**config.mk**
```make
export PLATFORM = asap7
export DESIGN_NAME = ysyx_22040237_exu_ctrl
export DESIGN_NICKNAME = d
export VERILOG_FILES = /design/src/rtl/ysyx_22040237_exu_ctrl.sv
export SDC_FILE = /design/constraint.sdc
export NUM_CORES = 1
export LEC_CHECK = 0
export BUFFER_PORTS_ARGS = -buffer_cell BUFx2_ASAP7_75t_R
export CAP_MARGIN = 20
export CORE_MARGIN = 2
export CORE_UTILIZATION = 47
export CORNER = BC
export CTS_CLUSTER_SIZE = 10
export DETAILED_ROUTE_END_ITERATION = 7
export HOLD_SLACK_MARGIN = 8.0
export MAX_ROUTING_LAYER = M5
export PLACE_DENSITY = 0.81
export RECOVER_POWER = 100
export SETUP_SLACK_MARGIN = 30.0
export SLEW_MARGIN = 0
export SYNTH_ARGS = -nofsm -noshare
export SYNTH_HDL_FRONTEND = slang
export SYNTH_SLANG_ARGS = --single-unit
```
**constraint.sdc**
```tcl
# times in ps, capacitances in fF
create_clock -name clk -period 220 [get_ports clk]
set_input_delay 11 -clock clk [delete_from_list [all_inputs] [get_ports clk]]
set_output_delay 11 -clock clk [all_outputs]
set_load 1 [all_outputs]
```
**src/rtl/ysyx_22040237_exu_ctrl.sv**
```systemverilog
// ============================================================================
// ysyx_22040237_exu_ctrl
// ----------------------------------------------------------------------------
// Execute-stage controller. Takes one instruction at a time from decode and
// retires it in one of three ways:
//   - ALU ops take the combinational alu_result and write it back.
//   - Mul/div ops start the iterative unit, wait for its result and write it
//     back. A watchdog stops the core if the unit never answers.
//   - ebreak and invalid ops stop the core with a halt code that software can
//     read.
//
// Ports
//   clk, rst          clock; synchronous active-low reset
//   id_valid/ready    decode handshake
//   id_is_muldiv,
//   id_ebreak,
//   id_invalid        instruction class flags (priority invalid > ebreak > md)
//   id_rd             destination register index
//   alu_result        single-cycle EXU result for the offered instruction
//   md_start/flush    start / abort pulses to the mul/div unit (registered)
//   md_done/result    mul/div completion and result
//   wb_*              writeback handshake (wb_we = wb_rd != 0)
//   halt, halt_code   sticky stop: 01 ebreak, 10 invalid, 11 mul/div timeout
//   retire_cnt        retired-instruction counter, wraps at 2^32
//
// state   | meaning
// --------+-------------------------------------------------------------
// IDLE    | id_ready=1, waiting for an instruction
// MD_WAIT | mul/div in flight; watchdog counting
// WB      | result held on wb_* until wb_ready
// HALT    | stopped until reset; all inputs ignored
// ============================================================================
module ysyx_22040237_exu_ctrl #(
    parameter int unsigned MD_TIMEOUT = 64
) (
    input  logic        clk,
    input  logic        rst,

    input  logic        id_valid,
    output logic        id_ready,
    input  logic        id_is_muldiv,
    input  logic        id_ebreak,
    input  logic        id_invalid,
    input  logic [4:0]  id_rd,
    input  logic [63:0] alu_result,

    output logic        md_start,
    output logic        md_flush,
    input  logic        md_done,
    input  logic [63:0] md_result,

    output logic        wb_valid,
    input  logic        wb_ready,
    output logic        wb_we,
    output logic [4:0]  wb_rd,
    output logic [63:0] wb_data,

    output logic        halt,
    output logic [1:0]  halt_code,
    output logic [31:0] retire_cnt
);

    localparam logic [1:0] S_IDLE    = 2'd0;
    localparam logic [1:0] S_MD_WAIT = 2'd1;
    localparam logic [1:0] S_WB      = 2'd2;
    localparam logic [1:0] S_HALT    = 2'd3;

    localparam logic [1:0] HC_EBREAK  = 2'b01;
    localparam logic [1:0] HC_INVALID = 2'b10;
    localparam logic [1:0] HC_TIMEOUT = 2'b11;

    localparam logic [7:0] TMO_LIMIT = 8'(MD_TIMEOUT);

    logic [1:0]  state_q,      state_d;
    logic        halt_q,       halt_d;
    logic [1:0]  halt_code_q,  halt_code_d;
    logic        wb_valid_q,   wb_valid_d;
    logic        wb_we_q,      wb_we_d;
    logic [4:0]  wb_rd_q,      wb_rd_d;
    logic [63:0] wb_data_q,    wb_data_d;
    logic        md_start_q,   md_start_d;
    logic        md_flush_q,   md_flush_d;
    logic [31:0] retire_cnt_q, retire_cnt_d;
    logic [7:0]  tmo_cnt_q,    tmo_cnt_d;

    logic        accept;
    logic        md_done_ok;
    logic [7:0]  tmo_inc;

    assign id_ready   = (state_q == S_IDLE);
    assign accept     = id_valid && id_ready;
    // The unit cannot legitimately finish in the cycle it is being started,
    // so a done seen alongside md_start is stale and dropped.
    assign md_done_ok = md_done && !md_start_q;
    assign tmo_inc    = tmo_cnt_q + 8'd1;

    always_comb begin
        state_d      = state_q;
        halt_d       = halt_q;
        halt_code_d  = halt_code_q;
        wb_valid_d   = wb_valid_q;
        wb_we_d      = wb_we_q;
        wb_rd_d      = wb_rd_q;
        wb_data_d    = wb_data_q;
        md_start_d   = 1'b0;
        md_flush_d   = 1'b0;
        retire_cnt_d = retire_cnt_q;
        tmo_cnt_d    = tmo_cnt_q;

        case (state_q)
            S_IDLE: begin
                if (accept) begin
                    if (id_invalid) begin
                        state_d     = S_HALT;
                        halt_d      = 1'b1;
                        halt_code_d = HC_INVALID;
                    end else if (id_ebreak) begin
                        // ebreak itself counts as a retired instruction
                        state_d      = S_HALT;
                        halt_d       = 1'b1;
                        halt_code_d  = HC_EBREAK;
                        retire_cnt_d = retire_cnt_q + 32'd1;
                    end else if (id_is_muldiv) begin
                        state_d    = S_MD_WAIT;
                        wb_rd_d    = id_rd;
                        wb_we_d    = (id_rd != 5'd0);
                        md_start_d = 1'b1;
                        tmo_cnt_d  = 8'd0;
                    end else begin
                        state_d    = S_WB;
                        wb_valid_d = 1'b1;
                        wb_rd_d    = id_rd;
                        wb_we_d    = (id_rd != 5'd0);
                        wb_data_d  = alu_result;
                    end
                end
            end

            S_MD_WAIT: begin
                if (md_done_ok) begin
                    // a result arriving on the watchdog's last cycle still wins
                    state_d    = S_WB;
                    wb_valid_d = 1'b1;
                    wb_data_d  = md_result;
                end else begin
                    tmo_cnt_d = tmo_inc;
                    if (tmo_inc == TMO_LIMIT) begin
                        state_d     = S_HALT;
                        halt_d      = 1'b1;
                        halt_code_d = HC_TIMEOUT;
                        md_flush_d  = 1'b1;
                    end
                end
            end

            S_WB: begin
                if (wb_ready) begin
                    state_d      = S_IDLE;
                    wb_valid_d   = 1'b0;
                    retire_cnt_d = retire_cnt_q + 32'd1;
                end
            end

            default: begin
                // S_HALT: sticky, nothing changes until reset
            end
        endcase
    end

    always_ff @(posedge clk) begin
        if (!rst) begin
            state_q      <= S_IDLE;
            halt_q       <= 1'b0;
            halt_code_q  <= 2'b00;
            wb_valid_q   <= 1'b0;
            wb_we_q      <= 1'b0;
            wb_rd_q      <= 5'd0;
            wb_data_q    <= 64'd0;
            md_start_q   <= 1'b0;
            md_flush_q   <= 1'b0;
            retire_cnt_q <= 32'd0;
            tmo_cnt_q    <= 8'd0;
        end else begin
            state_q      <= state_d;
            halt_q       <= halt_d;
            halt_code_q  <= halt_code_d;
            wb_valid_q   <= wb_valid_d;
            wb_we_q      <= wb_we_d;
            wb_rd_q      <= wb_rd_d;
            wb_data_q    <= wb_data_d;
            md_start_q   <= md_start_d;
            md_flush_q   <= md_flush_d;
            retire_cnt_q <= retire_cnt_d;
            tmo_cnt_q    <= tmo_cnt_d;
        end
    end

    assign md_start   = md_start_q;
    assign md_flush   = md_flush_q;
    assign wb_valid   = wb_valid_q;
    assign wb_we      = wb_we_q;
    assign wb_rd      = wb_rd_q;
    assign wb_data    = wb_data_q;
    assign halt       = halt_q;
    assign halt_code  = halt_code_q;
    assign retire_cnt = retire_cnt_q;

endmodule

```
Yosys cells after proc, flatten, opt, wreduce, memory -nomap -nowiden

Cells that the tools add are included.

Bitwise gates (word level): 6
Add/subtract/negate cells: 2
Reductions and logical operators: 17
Multiplexer cells: 45
Eq/ne operators: 15

Operators by type and width:

| operator              | number |
|---|---|
| $mux 64               | 5 |
| $mux 32               | 4 |
| $pmux 64 s2           | 1 |
| $pmux 32 s2           | 1 |
| $mux 8                | 5 |
| $add 32x1->32 const B | 1 |
| $mux 2                | 11 |
| $pmux 8 s2            | 1 |
| $ne 2x2->1 const B    | 7 |
| $mux 1                | 13 |
| $reduce_and 6->1      | 2 |
| $reduce_and 5->1      | 2 |
| $add 8x1->8 const B   | 1 |
| $eq 8x7->1 const B    | 1 |
| $reduce_and 4->1      | 2 |
| $reduce_and 7->1      | 1 |
| $ne 2x1->1 const B    | 3 |
| $not 1->1             | 6 |
| $pmux 2 s3            | 1 |
| $reduce_bool 5->1     | 1 |
| $reduce_or 5->1       | 1 |
| $pmux 2 s2            | 1 |
| $reduce_bool 2->1     | 2 |
| $ne 3x1->1 const B    | 1 |
| other kinds (10)      | 11 |

Flip-flop bits (word level): 118
Input bits: 141

Depth between registers and ports, before layout

Gate-level depths: netlist of the first run.

Depth after elaboration: 5
Depth in mapped cells: 7

Worst setup path before layout of the first run

Ideal clock, no wire load.

Path kind: register -> register
Start point: register retire_cnt_q[21], in the netlist retire_cnt[21]
End point: register retire_cnt_q[31], in the netlist retire_cnt[31]
Path slack: 3.0 ps
Arrival time: 202.2 ps
Cell stages (with the launch flop): 7
Cell sequence: DFFHQNx1 OR3x2 OR4x1 BUFx2 OR4x1 OR5x1 OAI21x1

Cells in the longest elaborated chain, start to end: 5
Elaborated cells between the ends (all ways): 6

Ends and longest elaborated chain:

| item                   | RTL line | RTL |
|---|---|---|
| from (decl)            | 83       | `logic [31:0] retire_cnt_q, retire_cnt_d;` |
| from (signal assigned) | 193      | `retire_cnt_q <= retire_cnt_d;` |
| $add 32x1->32 *        | 122, 160 |  |
| $mux 32                | 117      | `end else if (id_ebreak) begin` |
| $mux 32                | 113      | `if (id_invalid) begin` |
| $mux 32                | 112      | `if (accept) begin` |
| $pmux 32 s2 *          | 110      | `case (state_q)` |

Every way passes the cells marked *; elsewhere a longest branch is shown, timed or not. The select of a mux whose other input is x is not followed.
A chain may end at the register's enable or synchronous reset.

Worst setup path after layout of the first run

Start point: register state_q[0]
End point: register wb_data_q[11], in the netlist wb_data[11]

Cells in the longest elaborated chain, start to end: 4
Elaborated cells between the ends (all ways): 11

Ends and longest elaborated chain:

| item                       | RTL line | RTL |
|---|---|---|
| from (decl)                | 74       | `logic [1:0] state_q, state_d;` |
| from (signal assigned)     | 184      | `state_q <= state_d;` |
| $logic_not 2->1            | 90, 110  |  |
| $logic_and 1x1->1          | 91       | `assign accept = id_valid && id_ready;` |
| $ne 2x1->1 (no line)       | -        |  |
| $reduce_and 6->1 (no line) | -        |  |
| to (signal assigned)       | 190      | `wb_data_q <= wb_data_d;` |
| to (decl)                  | 80       | `logic [63:0] wb_data_q, wb_data_d;` |

Several ways; a longest one is shown, not always the timed one.

==> metrics.txt, run 1 <==
run status=complete, no violations; most frequent cells in the layout=612 x BUFx2_ASAP7_75t_R, 121 x INVx1_ASAP7_75t_R, 118 x DFFHQNx1_ASAP7_75t_R; source-to-sink clock delay at the later pin of the worst-skew pair=61 ps; required arrival time at the worst endpoint=272 ps; fraction of the core area covered by cells at the end of the flow=0.779; Clock Sink Count=118; routed wl M4=611 um; maximum level of the CTS H-tree=4; last weighted congestion value of the routability-driven placer=0.607; DRC=0; all-layer global routing usage=0.152; Chip Height=18.1 um; mean instance size in the synthesized netlist=0.118 um^2; worst hold slack=9.97 ps; cell count after placement=1116; number of global-route vias before repair=9307; PnR Total Power=4.04 mW; effective utilization at floorplan=0.485; iteration count of the initial detailed-routing pass=6; setup-violating endpoint count in the final report=0; detailed-route via count=11100; arrival time worst endpoint=262 ps; clock tree root driver cell=BUFx4_ASAP7_75t_R; post-synthesis instance area=93.8 um^2; NumNets Final=1558; reported leakage power=99.2 nW; peak fanout along the critical path=14; TritonCTS clock tree=built; number of DRC violations after detailed-routing iteration 0=267; Yosys top cell area share=0.367; worst-case clock buffer depth=2; flops & latches, synth=118; mean routed wirelength per cell=2.59 um; most common cell after layout, fill and taps aside=BUFx2_ASAP7_75t_R; Std-Cell Rows=51; transition time at the pin with the least slew margin=85.4 ps; worst setup path startpoint=state_q[0]; Setup TNS Final=0 ps; Worst IR Drop VDD=0.0111 V; path category of the worst min-delay check=in2reg; M2 wire length=1.14 mm; Antenna diodes=0; headroom to the max-slew limit=0.733; Unique masters post-synth=34; Switching Fraction=0.334; biggest area contributors in the synthesized netlist=DFFHQNx1_ASAP7_75t_R 37%, OA211x2_ASAP7_75t_R 9.2%, AND3x1_ASAP7_75t_R 8.2%; total clock buffers created by CTS=17; Die X=18.1 um; num ports=250; dominant cell type by area after synthesis=DFFHQNx1_ASAP7_75t_R; largest net degree at the start of global routing=65; Async SR Flop Fraction=0; total wire length=3.97 mm; total power density per cell area=26800 nW/um^2; total congestion overflow after global routing=0; crit share post-route=0.951; average via count per standard cell=7.24; number of antenna-violating nets in the routed design=0; startpoint of the worst-slack reg-to-reg timing path=state_q[0]; skew final=3.40 ps; WS Path Type=reg2reg; minimum clock period=209 ps; HPWL Detailed=2.00 mm; share of total power in combinational logic=0.441; wire length of the first global-routing pass=4.89 mm; critical path startpoint category=register; die footprint=329 um^2; number of pins with negative max-slew slack in the final report=0; Worst Hold Launch=alu_result[1]; fin cells=1532; Synth warnings=1; Routed M3 length=1.95 mm; Sw Pwr=1.35 mW; CTS clk-pin slew, worst paths=11 ps; internal power=2.69 mW; clock share of power=0.255; Port-buffer cells=249; Peak Freq=4780 MHz; category of the worst setup path capture point=register; gate count after technology mapping=794; share of the yosys chip area belonging to registers=0.367; dominant synthesized flop cell=DFFHQNx1_ASAP7_75t_R; RSZ-0062 raised after global routing=true; max-cap violations=0; number of endpoints with negative hold slack in the final report=0; portion of total power attributed to sequential cells=0.305; area added between synthesis and finish=60.5%; core area=193 um^2; share of cells above drive strength 1=0.585; Syn Nets=935
## flip-flops by register name, indices dropped and copies added (netlist names)
name and flops:
md_flush 1, wb_rd 5, wb_we 1, wb_data 64
halt_code 2, retire_cnt 32, halt 1, tmo_cnt_q 8
state_q 2, wb_valid 1, md_start 1
## metrics by stage
step	area, um^2	worst slack [ps]
3_3_place_gp	115	13.7
6_report	151	10.8
4_1_cts	141	27.1
2_1_floorplan	95.4	8.93
5_1_grt	151	8.49
3_5_place_dp	115	10.9
## final timing paths
| path | endpoint | slack [ps] | depth (start not counted) |
|---|---|---|---|
| worst max-delay path | wb_data[11] | 11 | 7 |
| worst min-delay path | wb_data[1] | 10 | 5 |
| worst max register to register | wb_data[11] | 11 | 7 |
| worst min register to register | halt | 37 | 1 |
## critical path: stages (launching register included)
cell and delay [ps]:
DFFHQNx1_ASAP7_75t_R 39, INVx1_ASAP7_75t_R 16, BUFx2_ASAP7_75t_R 20, AND3x4_ASAP7_75t_R 19, OR3x1_ASAP7_75t_R 41, BUFx12f_ASAP7_75t_R 24, NAND2x1_ASAP7_75t_R 13, OA211x2_ASAP7_75t_R 22
## synthesized netlist by cell type (2+ instances only)
cell and instances:
XNOR2x2_ASAP7_75t_R 4, OA211x2_ASAP7_75t_R 74, AO31x2_ASAP7_75t_R 7, AOI21x1_ASAP7_75t_R 4, AOI211x1_ASAP7_75t_R 3, OAI21x1_ASAP7_75t_R 6, OR4x1_ASAP7_75t_R 25, AO32x1_ASAP7_75t_R 2
AOI22x1_ASAP7_75t_R 2, AND5x1_ASAP7_75t_R 9, NAND2x1_ASAP7_75t_R 82, INVx1_ASAP7_75t_R 121, OA21x2_ASAP7_75t_R 14, NOR2x1_ASAP7_75t_R 20, AND3x1_ASAP7_75t_R 88, BUFx2_ASAP7_75t_R 63
OR2x2_ASAP7_75t_R 5, OR5x1_ASAP7_75t_R 12, NOR3x1_ASAP7_75t_R 5, AO221x1_ASAP7_75t_R 2, AND2x2_ASAP7_75t_R 14, AND4x1_ASAP7_75t_R 5, DFFHQNx1_ASAP7_75t_R 118, AO21x2_ASAP7_75t_R 4
OR3x1_ASAP7_75t_R 17, AO21x1_ASAP7_75t_R 80
## power groups by stage
stage	Clock [mW]	Combinational [mW]	Sequential, mW
2_1_floorplan	0	1.06	1.24
3_3_place_gp	0	1.34	1.24
3_5_place_dp	0	1.35	1.24
4_1_cts	1.02	1.55	1.22
5_1_grt	1.05	1.82	1.23
6_report	1.03	1.78	1.23
## area by class of cell
class                      instances  area (um^2)
timing repair buffer             662         51.5
multi-input combinational        496         50.8
fill                             733         42.7
sequential                       118         34.4
inverter                         122         5.37
clock buffer                      28         5.31
tap                              102         2.97
clock inverter                     4        0.292
## cell families after synthesis
family,count (synthesis),share of synthesized area
simple gates,284,0.281
compound gates,202,0.238
buf+inv,186,0.108
flops,118,0.367
xor+xnor,4,0.00684
## routing by layer
| layer | GRT usage | part of all wire | up-vias |
|---|---|---|---|
| M7 | - | 0 | - |
| M6 | - | 0 | 0 |
| M5 | 0.0477 | 0.068 | 0 |
| M4 | 0.0502 | 0.15 | 225 |
| M3 | 0.242 | 0.49 | 1189 |
| M2 | 0.230 | 0.29 | 5677 |
| M1 | - | - | 4005 |
## repair_timing
item                       CTS  global route
gates resized for setup     35            12
hold endpoints to repair    97            62
hold buffers               236           101
gates cloned                 5            12
setup endpoints to repair   97            93
setup buffers               16            14
pin swaps                   11            15
(Power assumes the default switching activity.)
==> run 2, diff against run 1 <==
--- a/config.mk
+++ b/config.mk
@@ -10,8 +10,10 @@
 export CORE_MARGIN = 2
 export CORE_UTILIZATION = 47
 export CORNER = BC
+export CTS_BUF_LIST = BUFx16f_ASAP7_75t_R
 export CTS_CLUSTER_SIZE = 10
 export DETAILED_ROUTE_END_ITERATION = 7
+export GPL_TIMING_DRIVEN = 0
 export HOLD_SLACK_MARGIN = 8.0
 export MAX_ROUTING_LAYER = M5
 export PLACE_DENSITY = 0.81
==> run 2 against run 1 <==
  * Via count shrank 16%
  * Setup slack gained 6.7 ps
  * Non-clock buffer count decreased by 180
  * Critical path depth did not move
  * Largest cell class is now multi-input gates
  * Largest power group unchanged
==> metrics.txt, run 2 (synthesis gave the netlist of run 1 again) <==
setup-violating endpoint count in the final report=0 (unchanged); transition time at the pin with the least slew margin=68.7 ps (-16.7 ps); category of the worst setup path capture point=register; CTS clk-pin slew, worst paths=10 ps (about the same); number of DRC violations after detailed-routing iteration 0=199 (-25%); Std-Cell Rows=51 (unchanged); iteration count of the initial detailed-routing pass=4 (-2); critical path startpoint category=register; clock tree root driver cell=BUFx16f_ASAP7_75t_R; num ports=250 (unchanged); Routed M3 length=1.44 mm (-26%); Worst Hold Path Cells=4 (-1); TritonCTS clock tree=built; die footprint=329 um^2 (unchanged); minimum clock period=203 ps (-6.65 ps); crit share post-route=0.921 (-0.0302); M2 wire length=1.02 mm (-11%); DRC=0 (unchanged); most common cell after layout, fill and taps aside=BUFx2_ASAP7_75t_R; reported leakage power=93.5 nW (-5.8%); WS Path Type=reg2reg; share of cells above drive strength 1=0.536 (-0.0495); number of global-route vias before repair=8647 (-7.1%); Chip Height=18.1 um (unchanged); worst-case clock buffer depth=2 (unchanged); RSZ-0062 raised after global routing=true; path category of the worst min-delay check=in2reg; total wire length=3.11 mm (-22%); last weighted congestion value of the routability-driven placer=0.625 (+3.0%); Antenna diodes=0 (unchanged); maximum level of the CTS H-tree=4 (unchanged); total clock buffers created by CTS=17 (unchanged); source-to-sink clock delay at the later pin of the worst-skew pair=49 ps (-13 ps); number of antenna-violating nets in the routed design=0 (unchanged); mean routed wirelength per cell=2.31 um (-11%); Clock Sink Count=118 (unchanged); average via count per standard cell=6.90 (-4.7%); cell depth of the worst flop-to-flop path=7 (unchanged); wire length of the first global-routing pass=4.56 mm (-6.8%); NumNets Final=1372 (-12%); highest cell delay on the worst timing path=44 ps (+3 ps); total congestion overflow after global routing=0 (unchanged); peak fanout along the critical path=10 (-4); number of flip-flops in the largest register=64 (unchanged); core area=193 um^2 (unchanged); register area=34.5 um^2 (+0.21%); footprint of the multi-input gates=50.8 um^2 (about the same); max-cap violations=0 (unchanged); number of endpoints with negative hold slack in the final report=0 (unchanged); skew final=7.32 ps (+3.92 ps); HPWL Detailed=2.13 mm (+6.4%); most frequent cells in the layout=427 x BUFx2_ASAP7_75t_R, 122 x INVx1_ASAP7_75t_R, 113 x DFFHQNx1_ASAP7_75t_R; Port-buffer cells=248 (-0.40%); arrival time worst endpoint=235 ps (-26 ps); all-layer global routing usage=0.142 (-0.0106); total power density per cell area=29600 nW/um^2 (+10%); list of cells traversed by the critical path=BUFx2, OA21x2, OR3x1, BUFx3, BUFx6f, NAND2x1, OA211x2; Setup TNS Final=0 ps (unchanged); area added between synthesis and finish=47.4%; required arrival time at the worst endpoint=253 ps (-20 ps); number of pins with negative max-slew slack in the final report=0 (unchanged); largest net degree at the start of global routing=17 (-74%); Die X=18.1 um (unchanged); fraction of the core area covered by cells at the end of the flow=0.715 (-0.0639); headroom to the max-slew limit=0.785 (+0.0522); detailed-route via count=9281 (-16%); run status=complete, no violations; Peak Freq=4940 MHz (+3.3%); Max stage delay cell, worst path=DFFHQNx1_ASAP7_75t_R; effective utilization at floorplan=0.485 (unchanged); Worst IR Drop VDD=0.0107 V (-3.7%); routed wl M4=468 um (-23%); number of fill cells in the layout=898 (+23%)
-- run 2: worst paths after layout --
| path | start | to | slack (ps) |
|---|---|---|---|
| max | state_q[0] | wb_data[4] | 17 |
| min | md_result[57] | wb_data[57] | 6 |
| max reg2reg | state_q[0] | wb_data[4] | 17 |
| min reg2reg | halt | halt | 37 |
-- run 2: per-layer routing --
layer | GRT usage | share of wire
M7 | - | 0
M6 | - | 0
M5 | 0.0442 | 0.058
M4 | 0.0535 | 0.15
M3 | 0.214 | 0.46
M2 | 0.222 | 0.33
-- run 2: power breakdown --
group          switching (mW)  internal (mW)  total [mW]  leakage [nW]
logic                   0.778          0.875        1.65          67.4
registers               0.123           1.11        1.23          19.5
clock network           0.407          0.802        1.21          6.59
total                    1.31           2.78        4.09          93.5
-- run 2: final cells by class --
class | instances | area share
well taps | 102 | 0.0215
inverters | 122 | 0.0389
clock buffers | 19 | 0.0441
repair buffers | 418 | 0.228
clock inverters | 12 | 0.00506
multi-input cells | 490 | 0.367
plain buffers | 64 | 0.0458
flip-flops and latches | 118 | 0.249
-- run 2: critical path: cells and delay by family, from the launching register on --
family	cells	cell delay, ps
AND/OR/NAND/NOR	2	45
AO/OA/AOI/OAI	2	33
buffers and inverters	3	64
flip-flops	1	44
-- run 2: repair_timing --
item / CTS / global route
resized for setup: 39 / 31
setup endpoints to repair: 93 / 82
gates cloned: 5 / 4
setup buffers: 41 / 8
hold buffers: 112 / 0
hold endpoints to repair: 83 / 0
pin swaps: 14 / 20
-- run 2: stage by stage --
step | std cells | cell area (um^2) | hold slack [ps] | power, mW | setup WS [ps]
2_1_floorplan | 794 | 95.4 | 13.8 | 2.30 | 8.93
3_3_place_gp | 1144 | 116 | 31.8 | 2.66 | 0.837
3_5_place_dp | 1144 | 116 | 31.2 | 2.67 | 0.252
4_1_cts | 1333 | 137 | 8.03 | 4.02 | 25.6
5_1_grt | 1345 | 138 | 3.50 | 4.20 | 12.7
6_report | 1345 | 138 | 6.49 | 4.09 | 17.5
==> run 3, diff against run 2 <==
--- a/config.mk
+++ b/config.mk
@@ -5,10 +5,10 @@
 export SDC_FILE = /design/constraint.sdc
 export NUM_CORES = 1
 export LEC_CHECK = 0
+export ABC_CLOCK_PERIOD_IN_PS = 220
 export BUFFER_PORTS_ARGS = -buffer_cell BUFx2_ASAP7_75t_R
-export CAP_MARGIN = 20
 export CORE_MARGIN = 2
-export CORE_UTILIZATION = 47
+export CORE_UTILIZATION = 40
 export CORNER = BC
 export CTS_BUF_LIST = BUFx16f_ASAP7_75t_R
 export CTS_CLUSTER_SIZE = 10
@@ -16,7 +16,7 @@
 export GPL_TIMING_DRIVEN = 0
 export HOLD_SLACK_MARGIN = 8.0
 export MAX_ROUTING_LAYER = M5
-export PLACE_DENSITY = 0.81
+export PLACE_DENSITY = 0.71
 export RECOVER_POWER = 100
 export SETUP_SLACK_MARGIN = 30.0
 export SLEW_MARGIN = 0
==> run 3 against run 2 <==
  * Clock skew up 0.25 ps
  * Sequential power about the same
  * Fmax down 1.8%
  * Utilization down 11 points
  * Sequential share of layout area about the same
  * Critical path type unchanged
==> metrics.txt, run 3 (synthesis gave the netlist of run 1 again) <==
run status=complete, no violations; total clock buffers created by CTS=17 (unchanged); area added between synthesis and finish=47.6%; peak fanout along the critical path=7 (-3); register area=34.5 um^2 (about the same); Die X=19.3 um (+6.5%); maximum level of the CTS H-tree=4 (unchanged); number of pins with negative max-slew slack in the final report=0 (unchanged); max-cap violations=0 (unchanged); path category of the worst min-delay check=in2reg; total wire length=3.03 mm (-2.3%); Max stage delay cell, worst path=DFFHQNx1_ASAP7_75t_R; reported leakage power=92.2 nW (-1.4%); DRC=0 (unchanged); all-layer global routing usage=0.123 (-0.0182); PnR Total Power=4.14 mW (+1.2%); number of DRC violations after detailed-routing iteration 0=272 (+37%); mean routed wirelength per cell=2.23 um (-3.4%); Clock Sink Count=118 (unchanged); source-to-sink clock delay at the later pin of the worst-skew pair=47 ps (about the same); TritonCTS clock tree=built; Setup TNS Final=0 ps (unchanged); last weighted congestion value of the routability-driven placer=0.602 (-3.7%); clock tree root driver cell=BUFx16f_ASAP7_75t_R; minimum clock period=206 ps (+3.67 ps); Port-buffer cells=248 (unchanged); list of cells traversed by the critical path=BUFx2, AND2x2, NAND2x2, OR3x1, BUFx6f, NAND2x1, OA211x2; die footprint=373 um^2 (+14%); crit share post-route=0.937 (+0.0167); average via count per standard cell=6.77 (-1.9%); highest cell delay on the worst timing path=47 ps (+2 ps); number of fill cells in the layout=1184 (+32%); critical path startpoint category=register; buffers plus inverters on the worst setup path=2 (-1); M2 wire length=1.10 mm (+8.8%); worst-case clock buffer depth=2 (unchanged); NumNets Final=1376 (+0.29%); effective utilization at floorplan=0.407 (-0.0778); number of antenna-violating nets in the routed design=0 (unchanged); transition time at the pin with the least slew margin=71.7 ps (+2.93 ps); largest net degree at the start of global routing=17 (unchanged); Routed M3 length=1.31 mm (-8.8%); detailed-route via count=9208 (-0.79%); skew final=7.56 ps (+0.248 ps); cell depth of the worst flop-to-flop path=7 (unchanged); number of flip-flops in the largest register=64 (unchanged); Std-Cell Rows=56 (+9.8%); CTS clk-pin slew, worst paths=9 ps (about the same); required arrival time at the worst endpoint=255 ps (+2 ps); share of cells above drive strength 1=0.524 (-0.0118); num ports=250 (unchanged); total power density per cell area=29900 nW/um^2 (+1.0%); Worst path top cell family by delay=simple AND/OR/NAND/NOR gates; WS Path Type=reg2reg; headroom to the max-slew limit=0.776 (-0.00916); number of global-route vias before repair=8371 (-3.2%); most frequent cells in the layout=438 x BUFx2_ASAP7_75t_R, 121 x INVx1_ASAP7_75t_R, 114 x DFFHQNx1_ASAP7_75t_R; number of endpoints with negative hold slack in the final report=0 (unchanged); instance count on the critical path=7 (unchanged); HPWL Detailed=2.15 mm (+0.97%); Worst IR Drop VDD=0.0131 V (+23%); iteration count of the initial detailed-routing pass=4 (unchanged); core area=230 um^2 (+19%); Chip Height=19.3 um (+6.5%); wire length of the first global-routing pass=4.51 mm (-0.99%); setup-violating endpoint count in the final report=0 (unchanged); routed wl M4=420 um (-10%); Antenna diodes=0 (unchanged); arrival time worst endpoint=241 ps (+6 ps); total congestion overflow after global routing=0 (unchanged); most common cell after layout, fill and taps aside=BUFx2_ASAP7_75t_R; category of the worst setup path capture point=register; Worst Hold Path Cells=4 (unchanged); RSZ-0062 raised after global routing=true; fraction of the core area covered by cells at the end of the flow=0.601 (-0.114); footprint of the multi-input gates=50.0 um^2 (-1.6%); Peak Freq=4850 MHz (-1.8%)
-- run 3: changes by cell type in the layout (fill, tap and decap cells not counted), sizes merged --
cell  change
INV       -2
BUF       +7
-- run 3: where the power goes --
part | leakage, nW | total, mW | internal, mW | switching (mW)
clock | 7.58 | 1.35 | 0.924 | 0.428
sequential | 19.5 | 1.22 | 1.10 | 0.111
combinational | 65.1 | 1.57 | 0.827 | 0.744
-- run 3: worst min-delay path, delay by kind of cell --
family	cells	cell delay, ps
AO/OA/AOI/OAI	2	33
AND/OR/NAND/NOR	1	11
buffers and inverters	1	11
-- run 3: metal layers --
metal / track usage / share of wire / vias up
M1: - / - / 3627
M2: 0.212 / 0.36 / 4767
M3: 0.175 / 0.43 / 675
M4: 0.0407 / 0.14 / 139
M5: 0.0373 / 0.065 / 0
M6: - / 0 / 0
M7: - / 0 / -
-- run 3: path summary, 6_finish.rpt --
kind                 startpoint           to  slack, ps
setup / recovery     state_q[1]     wb_rd[4]         14
hold / removal    md_result[38]  wb_data[38]         11
setup reg to reg     state_q[1]     wb_rd[4]         14
hold reg to reg    tmo_cnt_q[6]     md_flush         37
-- run 3: per-stage QoR --
stage	worst slack, ps	cell area (um^2)	std cells	hold WS, ps
final	13.8	138	1360	10.8
after detailed placement	-0.270	117	1154	30.3
after floorplan	8.93	95.4	794	13.8
after global placement	-0.237	117	1154	30.3
after CTS	19.5	138	1336	8.10
after global routing	10.1	138	1360	8.04
-- run 3: cell type report --
cell class	count	area share
multi-input cells	490	0.361
flip-flops and latches	118	0.249
repair buffers	422	0.227
clock buffers	22	0.0510
plain buffers	64	0.0448
inverters	122	0.0388
well taps	112	0.0236
clock inverters	10	0.00474
-- run 3: repair_timing --
action | 4_1_cts | 5_1_grt
pin swaps | 25 | 18
setup buffers | 36 | 10
cloned | 6 | 0
hold buffers | 108 | 14
gates resized for setup | 48 | 11
endpoints found under the hold margin | 90 | 14
endpoints found under the setup margin | 95 | 89
